File: config.mk
export PLATFORM = asap7
export DESIGN_NAME = lane_pack_fifo_flat
export DESIGN_NICKNAME = d
export VERILOG_FILES = /design/src/rtl/lane_pack_fifo_pkg.sv /design/src/rtl/lane_pack_fifo_if.sv /design/src/rtl/lane_pack_fifo_word_fifo.sv /design/src/rtl/lane_pack_fifo.sv /design/src/flat_wrapper.sv
export SDC_FILE = /design/constraint.sdc
export NUM_CORES = 1
export LEC_CHECK = 0
export ABC_AREA = 1
export BUFFER_PORTS_ARGS = -buffer_cell BUFx2_ASAP7_75t_R
export CORE_MARGIN = 3
export CORE_UTILIZATION = 40
export CORNER = WC
export DETAILED_ROUTE_END_ITERATION = 8
export SYNTH_ARGS = -nofsm -noshare
export SYNTH_HDL_FRONTEND = slang
export SYNTH_SLANG_ARGS = --single-unit
File: constraint.sdc
# times in ps, capacitances in fF
create_clock -name clk -period 1045 [get_ports clk]
set_input_delay 52.25 -clock clk [delete_from_list [all_inputs] [get_ports clk]]
set_output_delay 52.25 -clock clk [all_outputs]
set_load 2 [all_outputs]
File: src/rtl/lane_pack_fifo_pkg.sv
// Shared definitions for the lane packer: fill-order enum and the beat-to-lane mapping.
package lane_pack_pkg;

   typedef enum logic {
      FILL_LSB = 1'b0,
      FILL_MSB = 1'b1
   } fill_e;

   function automatic int lane_sel(input int beat, input int lanes, input bit msb_first);
      return msb_first ? (lanes - 1 - beat) : beat;
   endfunction

endpackage

File: src/rtl/lane_pack_fifo_if.sv
// Beat input and packed-word output handshakes of the lane packer, with word count.
interface lane_pack_fifo_if #(
   parameter int LANE_W = 4,
   parameter int LANES  = 3,
   parameter int DEPTH  = 4
);
   localparam int CW = $clog2(DEPTH + 1);

   logic                     in_valid;
   logic                     in_ready;
   logic [LANE_W-1:0]        in_data;
   logic                     in_last;
   logic                     out_valid;
   logic                     out_ready;
   logic [LANES*LANE_W-1:0]  out_data;
   logic [LANES-1:0]         out_mask;
   logic [CW-1:0]            count;

   modport master (
      output in_valid, in_data, in_last, out_ready,
      input  in_ready, out_valid, out_data, out_mask, count
   );

   modport slave (
      input  in_valid, in_data, in_last, out_ready,
      output in_ready, out_valid, out_data, out_mask, count
   );
endinterface

File: src/rtl/lane_pack_fifo_word_fifo.sv
// Word storage for the lane packer: data/mask arrays, wrapping pointers and occupancy count.
module lane_word_fifo
   import lane_pack_pkg::*;
#(
   parameter int LANE_W = 4,
   parameter int LANES  = 3,
   parameter int DEPTH  = 4
) (
   input  logic                          clk,
   input  logic                          rst_n,
   input  logic                          push_i,
   input  logic [LANES-1:0][LANE_W-1:0]  push_data_i,
   input  logic [LANES-1:0]              push_mask_i,
   input  logic                          pop_i,
   output logic [LANES-1:0][LANE_W-1:0]  rd_data_o,
   output logic [LANES-1:0]              rd_mask_o,
   output logic [$clog2(DEPTH+1)-1:0]    count_o
);
   localparam int PW = (DEPTH > 1) ? $clog2(DEPTH) : 1;
   localparam int CW = $clog2(DEPTH + 1);
   localparam logic [PW-1:0] LAST_PTR = PW'(DEPTH - 1);

   typedef logic [LANES-1:0][LANE_W-1:0] word_t;

   word_t            mem      [DEPTH];
   logic [LANES-1:0] mask_mem [DEPTH];

   logic [PW-1:0] wptr_q, wptr_d, rptr_q, rptr_d;
   logic [CW-1:0] count_q, count_d;
   logic          pop;

   // A pop request against an empty store is simply dropped.
   assign pop = pop_i && (count_q != '0);

   always_comb begin
      wptr_d  = wptr_q;
      rptr_d  = rptr_q;
      count_d = count_q;
      if (push_i) wptr_d = (wptr_q == LAST_PTR) ? '0 : wptr_q + 1'b1;
      if (pop)    rptr_d = (rptr_q == LAST_PTR) ? '0 : rptr_q + 1'b1;
      case ({push_i, pop})
         2'b10:   count_d = count_q + 1'b1;
         2'b01:   count_d = count_q - 1'b1;
         default: count_d = count_q;
      endcase
   end

   always_ff @(posedge clk or negedge rst_n) begin
      if (!rst_n) begin
         wptr_q  <= '0;
         rptr_q  <= '0;
         count_q <= '0;
         for (int i = 0; i < DEPTH; i++) begin
            mem[i]      <= '0;
            mask_mem[i] <= '0;
         end
      end else begin
         wptr_q  <= wptr_d;
         rptr_q  <= rptr_d;
         count_q <= count_d;
         if (push_i) begin
            mem[wptr_q]      <= push_data_i;
            mask_mem[wptr_q] <= push_mask_i;
         end
      end
   end

   assign rd_data_o = mem[rptr_q];
   assign rd_mask_o = mask_mem[rptr_q];
   assign count_o   = count_q;

endmodule

File: src/rtl/lane_pack_fifo.sv
// Packs narrow beats into LANES-wide words (configurable fill order, early close on in_last)
// and queues completed words in a first-word-fall-through store.
module lane_pack_fifo
   import lane_pack_pkg::*;
#(
   parameter int LANE_W    = 4,
   parameter int LANES     = 3,
   parameter int DEPTH     = 4,
   parameter bit MSB_FIRST = 1'b1
) (
   input  logic            clk,
   input  logic            rst_n,
   lane_pack_fifo_if.slave bus
);
   generate
      if (LANE_W < 1) begin : g_bad_lane_w
         $error("lane_pack_fifo: LANE_W must be >= 1");
      end
      if (LANES < 1) begin : g_bad_lanes
         $error("lane_pack_fifo: LANES must be >= 1");
      end
      if (DEPTH < 2) begin : g_bad_depth
         $error("lane_pack_fifo: DEPTH must be >= 2");
      end
   endgenerate

   localparam fill_e FILL = MSB_FIRST ? FILL_MSB : FILL_LSB;
   localparam int BW = (LANES > 1) ? $clog2(LANES) : 1;
   localparam int CW = $clog2(DEPTH + 1);
   localparam logic [BW-1:0] LAST_BEAT = BW'(LANES - 1);
   localparam logic [CW-1:0] FULL_CNT  = CW'(DEPTH);

   typedef logic [LANES-1:0][LANE_W-1:0] word_t;

   word_t            asm_q, asm_d, merged, rd_word;
   logic [LANES-1:0] amask_q, amask_d, lane_hit, merged_mask, rd_mask;
   logic [BW-1:0]    beat_q, beat_d;
   logic [CW-1:0]    count;
   logic             accept, commit;

   // One-hot lane select for the current beat, and the word as it would look with this beat merged in.
   for (genvar gi = 0; gi < LANES; gi++) begin : g_lane
      assign lane_hit[gi] = (lane_sel(int'(beat_q), LANES, FILL == FILL_MSB) == gi);
      assign merged[gi]   = lane_hit[gi] ? bus.in_data : asm_q[gi];
   end

   assign merged_mask = amask_q | lane_hit;
   assign accept      = bus.in_valid && bus.in_ready;
   assign commit      = accept && ((beat_q == LAST_BEAT) || bus.in_last);

   always_comb begin
      asm_d   = asm_q;
      amask_d = amask_q;
      beat_d  = beat_q;
      if (accept) begin
         if (commit) begin
            asm_d   = '0;
            amask_d = '0;
            beat_d  = '0;
         end else begin
            asm_d   = merged;
            amask_d = merged_mask;
            beat_d  = beat_q + 1'b1;
         end
      end
   end

   always_ff @(posedge clk or negedge rst_n) begin
      if (!rst_n) begin
         asm_q   <= '0;
         amask_q <= '0;
         beat_q  <= '0;
      end else begin
         asm_q   <= asm_d;
         amask_q <= amask_d;
         beat_q  <= beat_d;
      end
   end

   lane_word_fifo #(
      .LANE_W (LANE_W),
      .LANES  (LANES),
      .DEPTH  (DEPTH)
   ) u_word_fifo (
      .clk         (clk),
      .rst_n       (rst_n),
      .push_i      (commit),
      .push_data_i (merged),
      .push_mask_i (merged_mask),
      .pop_i       (bus.out_ready),
      .rd_data_o   (rd_word),
      .rd_mask_o   (rd_mask),
      .count_o     (count)
   );

   // Ready comes only from the registered count, so it holds during reset and never sees out_ready.
   assign bus.in_ready  = (count != FULL_CNT);
   assign bus.out_valid = (count != '0);
   assign bus.out_data  = rd_word;
   assign bus.out_mask  = rd_mask;
   assign bus.count     = count;

endmodule

File: src/flat_wrapper.sv
// flat-port wrapper written by rule: the top's interface ports become plain ports
module lane_pack_fifo_flat import lane_pack_pkg::*;
#(
   parameter int LANE_W    = 4,
   parameter int LANES     = 3,
   parameter int DEPTH     = 4,
   parameter bit MSB_FIRST = 1'b1
)
  (clk, rst_n, bus_in_valid, bus_in_data, bus_in_last, bus_out_ready, bus_in_ready, bus_out_valid, bus_out_data, bus_out_mask, bus_count);
  lane_pack_fifo_if #(.LANE_W(LANE_W), .LANES(LANES), .DEPTH(DEPTH)) bus_i ();
  input  logic clk;
  input  logic rst_n;
  input wire logic [$bits(bus_i.in_valid)-1:0] bus_in_valid;
  input wire logic [$bits(bus_i.in_data)-1:0] bus_in_data;
  input wire logic [$bits(bus_i.in_last)-1:0] bus_in_last;
  input wire logic [$bits(bus_i.out_ready)-1:0] bus_out_ready;
  output wire logic [$bits(bus_i.in_ready)-1:0] bus_in_ready;
  output wire logic [$bits(bus_i.out_valid)-1:0] bus_out_valid;
  output wire logic [$bits(bus_i.out_data)-1:0] bus_out_data;
  output wire logic [$bits(bus_i.out_mask)-1:0] bus_out_mask;
  output wire logic [$bits(bus_i.count)-1:0] bus_count;
  assign bus_i.in_valid = bus_in_valid;
  assign bus_i.in_data = bus_in_data;
  assign bus_i.in_last = bus_in_last;
  assign bus_i.out_ready = bus_out_ready;
  assign bus_in_ready = bus_i.in_ready;
  assign bus_out_valid = bus_i.out_valid;
  assign bus_out_data = bus_i.out_data;
  assign bus_out_mask = bus_i.out_mask;
  assign bus_count = bus_i.count;
  lane_pack_fifo #(.LANE_W(LANE_W), .LANES(LANES), .DEPTH(DEPTH), .MSB_FIRST(MSB_FIRST)) u_core (.clk(clk), .rst_n(rst_n), .bus(bus_i));
endmodule
==> out/results.tsv, run 1 <==
stage	metric	value	unit
yosys	synth.cell_area	63.22	sq um
critical_path	crit_top_cell	OAI21x1	
yosys	synth_cells	415	
critical_path	critPathMaxFanout	18	
cts	clock-root-buffer	BUFx4	
timing	rsz0062_at_grt	no	
floorplanning	io_pins	29	
timing	worst_slew_pin_slew	258.3	ps
placed_design	portBuffers	28	
detailed_routing	m3WireLength	554	um
critical_path	start_kind	flip-flop	
cts	cts_buffers	9	
grt	grt-ovfl-total	0	
cts	h-tree-depth	3	
yosys	ys_seq_area_frac	0.5037	
yosys	synthDistinctLibCells	21	
layout	multiInputGateArea	28.05	sq um
power_and_ir_drop	power	0.0003536	W
critical_path	path_cells	NAND2x2, OAI21x1, NOR2x2, AND3x2, BUFx2, NAND2x1, OAI21x1	
critical_path	critPathKind	flip-flop to flip-flop	
timing	fin_hold_ws	13.57	ps
detailed_routing	route.detailed.drc	0	
yosys	ys_seq_elements	84	
detailed_routing	wl_per_cell	1.971	um
timing	finalSetupViolCount	0	
flow_run	maxCapViolCount	0	
cts	clk_path_buf_depth	2	
power_and_ir_drop	powerDensity	4908	nW/um^2
floorplanning	start_util	0.4153	
layout	mostFrequentLayoutCell	NAND2x1	
critical_path	slowest_delay	130	ps
power_and_ir_drop	static-leakage-power	614.6	nW
status	status	finished, final reports clean	
critical_path	worst-path-buf-inv	1	
timing	maxSlewHeadroom	0.1927	
critical_path	ff2ff_path_depth	7	
detailed_routing	drt-m2-wl	541	um
detailed_routing	vias	4002	
floorplanning	die-area	344.9	sq um
cts	clkLatencyLatePin	93	ps
floorplanning	coreArea	152.2	sq um
critical_path	critical_path.top_delay_family	simple AND/OR/NAND/NOR gates	
cts	holdBufCountCts	2	
layout	nets	533	
hold_path	hold_class	input port to async pin	
cts	tritoncts	built	
timing	fin_skew	6.002	ps
placed_design	dp_hpwl	850.2	um
layout	nFillCells	800	
timing	timing_hold_violations_final	0	
grt	grt_pass1_wl	1.984	mm
cts	clock-sinks	84	
cts	path_clk_slew	40	ps
critical_path	arrival	689	ps
critical_path	cpMaxStageDelayCell	DFFASRHQNx1	
critical_path	endpoint_kind	flip-flop	
yosys	ys.warnings.count	1	
critical_path	setup.worst_path.start	u_core.u_word_fifo.count_o[0]	
timing	fmax	1.594	GHz
timing	finalWorstPathRequiredPeriod	627.5	ps
critical_path	reg2reg_from	u_core.u_word_fifo.count_o[0]	
timing	post-route-period-util	0.6005	
floorplanning	die_y	18.57	um
layout	syn2layout_area_growth	13.95	%
placed_design	gp_congestion	0.5273	
timing	tns	0	ps
critical_path	cp.required	1107	ps
yosys	synth.avg_cell_area	0.1523	sq um
detailed_routing	drt-initial-drc-count	88	
detailed_routing	wl_m4	100	um
floorplanning	die_w	18.57	um
cts	cts-resized-gates	0	
cts	cts_setup_buffers	0	
detailed_routing	wirelength	1.220	mm
detailed_routing	first_pass_iters	4	
detailed_routing	vias_per_cell	6.465	
timing	slew_violations	0	
placed_design	dpl.cell_count	601	
layout	final_layout_size_suffix_gt1_frac	0.1342	
power_and_ir_drop	peakVddDrop	906.1	uV
detailed_routing	antenna_left	0	
layout	most-common-layout-cells	NAND2x1, DFFASRHQNx1, TIEHIx1	
grt	grt_pass1_vias	3635	
layout	antenna_cells	0	
critical_path	cp.depth	7	
layout	final_util	0.4733	
grt	grt_max_degree	57	
grt	track_usage	0.04483	
layout	fin_cells	619	
layout	register_area	31.84	sq um
floorplanning	placement_rows	45	
sequential cells by signal, summed over array words and instances (netlist names):
name                         count
u_core.u_word_fifo.mem          48
u_core.amask_q                   3
u_core.u_word_fifo.mask_mem     12
u_core.u_word_fifo.rptr_q        2
u_core.beat_q                    2
u_core.u_word_fifo.count_o       3
u_core.u_word_fifo.wptr_q        2
u_core.asm_q                    12
Yosys cell counts (all sizes together):
master,n,area share
NOR3,1,0.0025
NOR2,18,0.026
XOR2,7,0.018
INV,26,0.018
NAND3,3,0.0076
TIEHI,1,0.00069
AND2,1,0.0014
AOI21,2,0.0037
BUF,23,0.034
OAI21,64,0.12
AO21,73,0.10
DFFASRHQN,84,0.50
NAND2,90,0.13
AO22,11,0.023
AND3,7,0.010
OA21,4,0.0065
layer usage:
metal / GRT usage / vias up / share of wire
M3: 0.07990 / 156 / 0.45
M4: 0.01809 / 22 / 0.082
M5: 0.01239 / 0 / 0.019
M6: 0 / 0 / 0
M1: - / 1508 / -
M2: 0.1090 / 2316 / 0.44
M7: 0 / - / 0
cell type report:
class / count / area share
sequential: 84 / 0.4420
tie: 84 / 0.05100
clock inverter: 2 / 0.002226
tap: 90 / 0.03643
multi-input combinational: 281 / 0.3894
inverter: 26 / 0.01579
timing repair buffer: 38 / 0.03886
clock buffer: 14 / 0.02429
where the power goes:
| group | internal [W] | switching, W |
|---|---|---|
| combinational | 0.0000733 | 0.0000966 |
| clock | 0.0000248 | 0.0000251 |
| sequential | 0.000109 | 0.0000239 |
| total | 0.000207 | 0.000146 |
path summary, 6_finish.rpt:
kind / slack [ps] / end
worst min register to register: 80 / u_core.u_word_fifo.mask_mem[6]
min in group clk: 22 / u_core.beat_q[0]
worst max register to register: 417 / u_core.u_word_fifo.mem[13]
max in group asynchronous: 818 / u_core.asm_q[10]
worst max-delay path: 417 / u_core.u_word_fifo.mem[13]
worst min-delay path: 14 / u_core.u_word_fifo.mem[9]
cells by family (layout without fill, tap and decap cells):
| family | Yosys count | after routing | share of synthesized area |
|---|---|---|---|
| AOI/OAI and AO/OA | 154 | 154 | 0.2521 |
| and+or+nand+nor | 120 | 120 | 0.1739 |
| DFF | 84 | 84 | 0.5037 |
| buffers and inverters | 49 | 80 | 0.05189 |
| xor gates and xnor gates | 7 | 7 | 0.01776 |
| other | 1 | 84 | 0.0006919 |
metrics by stage:
stage	worst slack (ps)	instance area [sq um]
2_1_floorplan	612.3	66.85
6_report	417.5	72.04
4_1_cts	414.0	72.04
5_1_grt	387.3	72.04
3_5_place_dp	419.5	69.98
3_3_place_gp	427.6	69.98
Power figures use the tool's default switching activity.
==> run 2: changes to the inputs <==
clock period = 580 ps   (was 1045 ps; I/O delays follow)
==> run 2 against run 1 <==
Against the previous run: sequential cell count did not move; highest routed layer unchanged; critical path depth rose by 1; maximum frequency rose by 32%; final area rose by 1.2%; hold slack got worse by 4.0 ps; global-route usage fell by 0.081 points; count of clock-buffer cells in the layout rose by 1; via count rose by 0.57%; utilization rose by 0.55 points.
==> out/results.tsv, run 2 (synthesis gave the netlist of run 1 again) <==
stage	metric	value	unit
status	status	finished, final reports clean	
cts	tritoncts	built	
power_and_ir_drop	static-leakage-power	637.0	nW
detailed_routing	drt-initial-drc-count	79	
hold_path	worstHoldPathCells	3	
cts	clkLatencyLatePin	94	ps
detailed_routing	wl_per_cell	1.946	um
floorplanning	die_y	18.57	um
placed_design	dpl.cell_count	606	
power_and_ir_drop	p_sw_frac	0.4056	
power_and_ir_drop	share_seq_of_total_power	0.370	
timing	tns	0	ps
grt	grt-ovfl-total	0	
placed_design	gp_congestion	0.5171	
layout	final_layout_size_suffix_gt1_frac	0.1455	
critical_path	critPathMaxFanout	30	
layout	syn2layout_area_growth	15.27	%
critical_path	cp.required	640	ps
hold_path	hold_end	u_core.u_word_fifo.rptr_q[0]	
cts	clock-sinks	84	
layout	most-common-layout-cells	NAND2x1, DFFASRHQNx1, TIEHIx1	
layout	mostFrequentLayoutCell	NAND2x1	
layout	nets	540	
floorplanning	start_util	0.4153	
critical_path	ff2ff_path_depth	8	
timing	slew_violations	0	
detailed_routing	route.detailed.drc	0	
timing	maxSlewHeadroom	0.1158	
timing	post-route-period-util	0.8176	
grt	track_usage	0.04402	
layout	fin_cells	626	
critical_path	start_kind	flip-flop	
detailed_routing	vias_per_cell	6.430	
placed_design	portBuffers	28	
timing	timing_hold_violations_final	0	
cts	cts_setup_buffers	0	
critical_path	endpoint_kind	flip-flop	
power_and_ir_drop	peakVddDrop	1826	uV
detailed_routing	antenna_left	0	
critical_path	rrSetupSlack	106	ps
cts	clock-root-buffer	BUFx4	
detailed_routing	vias	4025	
detailed_routing	wirelength	1.218	mm
critical_path	reg2reg_from	u_core.u_word_fifo.count_o[0]	
critical_path	arrival	534	ps
flow_run	maxCapViolCount	0	
critical_path	critPathKind	flip-flop to flip-flop	
timing	finalWorstPathRequiredPeriod	474.2	ps
floorplanning	die_w	18.57	um
layout	antenna_cells	0	
power_and_ir_drop	p_comb_frac	0.480	
hold_path	min_from	bus_out_ready	
timing	fin_skew	6.184	ps
timing	rsz0062_at_grt	no	
cts	path_clk_slew	36	ps
power_and_ir_drop	p_clk_frac	0.150	
timing	worst_slew_pin_slew	282.9	ps
cts	clk_path_buf_depth	2	
grt	grt_max_degree	72	
timing	fmax	2.109	GHz
cts	h-tree-depth	3	
power_and_ir_drop	net-switching-power	0.0002615	W
timing	finalSetupViolCount	0	
detailed_routing	first_pass_iters	3	
layout	largest_reg_flops	48	
layout	largest_register	u_core.u_word_fifo.mem	
floorplanning	die-area	344.9	sq um
grt	grt_pass1_wl	1.945	mm
power_and_ir_drop	p_int	0.0003826	W
floorplanning	coreArea	152.2	sq um
power_and_ir_drop	powerDensity	8848	nW/um^2
layout	reg_top3	u_core.u_word_fifo.mem (48), u_core.asm_q (12), u_core.u_word_fifo.mask_mem (12)	
floorplanning	placement_rows	45	
hold_path	hold_class	input port to flip-flop	
critical_path	r2r-end	u_core.u_word_fifo.mem[32]	
cts	cts_buffers	9	
placed_design	dp_hpwl	868.3	um
grt	grt_pass1_vias	3667	
floorplanning	io_pins	29	
-- run 2: changes by cell type in the layout (fill, tap and decap cells not counted), sizes merged --
cell | before | now
INV | 28 | 27
BUF | 52 | 60
-- run 2: metrics by stage --
stage / worst slack (ps) / util / instance area (sq um) / total power (W) / hold WS (ps)
floorplan: 147.3 / - / 66.85 / 0.0004906 / 0.7522
global placement: 122.8 / 0.4631 / 70.49 / 0.0005539 / 80.59
detailed placement: 111.4 / 0.4631 / 70.49 / 0.0005579 / 81.13
CTS: 100.4 / 0.4783 / 72.80 / 0.0006535 / 5.490
global route: 81.62 / 0.4787 / 72.87 / 0.0006769 / 4.090
finish: 105.8 / 0.4787 / 72.87 / 0.0006447 / 9.595
-- run 2: area by class of cell --
cell class                 count  area, sq um
clock buffer                  15        2.012
inverter                      26        1.137
multi-input combinational    281        28.05
tap                           90        2.624
fill                         830        79.34
clock inverter                 1      0.07290
timing repair buffer          45        3.455
sequential                    84        31.84
tie                           84        3.674
-- run 2: worst max-delay path by stage --
stage	slack, ps	depth (start not counted)	end	from
after detailed placement	111	7	u_core.u_word_fifo.mem[41]	u_core.u_word_fifo.count_o[0]
after global placement	123	7	u_core.u_word_fifo.mem[45]	u_core.u_word_fifo.count_o[0]
final	106	8	u_core.u_word_fifo.mem[32]	u_core.u_word_fifo.count_o[0]
after global routing	82	5	bus_out_mask[1]	u_core.u_word_fifo.rptr_q[0]
after CTS	100	5	bus_out_mask[1]	u_core.u_word_fifo.rptr_q[0]
after floorplan	147	8	u_core.u_word_fifo.mask_mem[3]	u_core.u_word_fifo.count_o[0]
-- run 2: power groups by stage --
stage	combinational, W	sequential (W)	clock, W
finish	0.000309	0.000239	0.0000967
detailed placement	0.000315	0.000243	0
global placement	0.000312	0.000242	0
CTS	0.000316	0.000239	0.0000987
global route	0.000331	0.000243	0.000103
floorplan	0.000252	0.000238	0
-- run 2: per-layer routing --
layer	wire length (um)	track usage	vias up
M7	0	0	-
M4	104	0.01730	30
M3	578	0.08214	149
M5	28	0.01274	0
M6	0	0	0
M2	507	0.1026	2324
M1	-	-	1522
-- run 2: timing repair --
item | in CTS | in global routing
resized for setup | 0 | 0
hold endpoints to repair | 73 | 6
hold buffers | 3 | 1
-- run 2: worst max-delay path, cell delays in order (launching register included) --
cell         delay [ps]
DFFASRHQNx1         130
NAND2x2              50
OAI21x1              31
NOR2x2               31
NAND2x2              23
NOR2x1               17
BUFx3                83
NAND2x1              37
OAI21x1              17
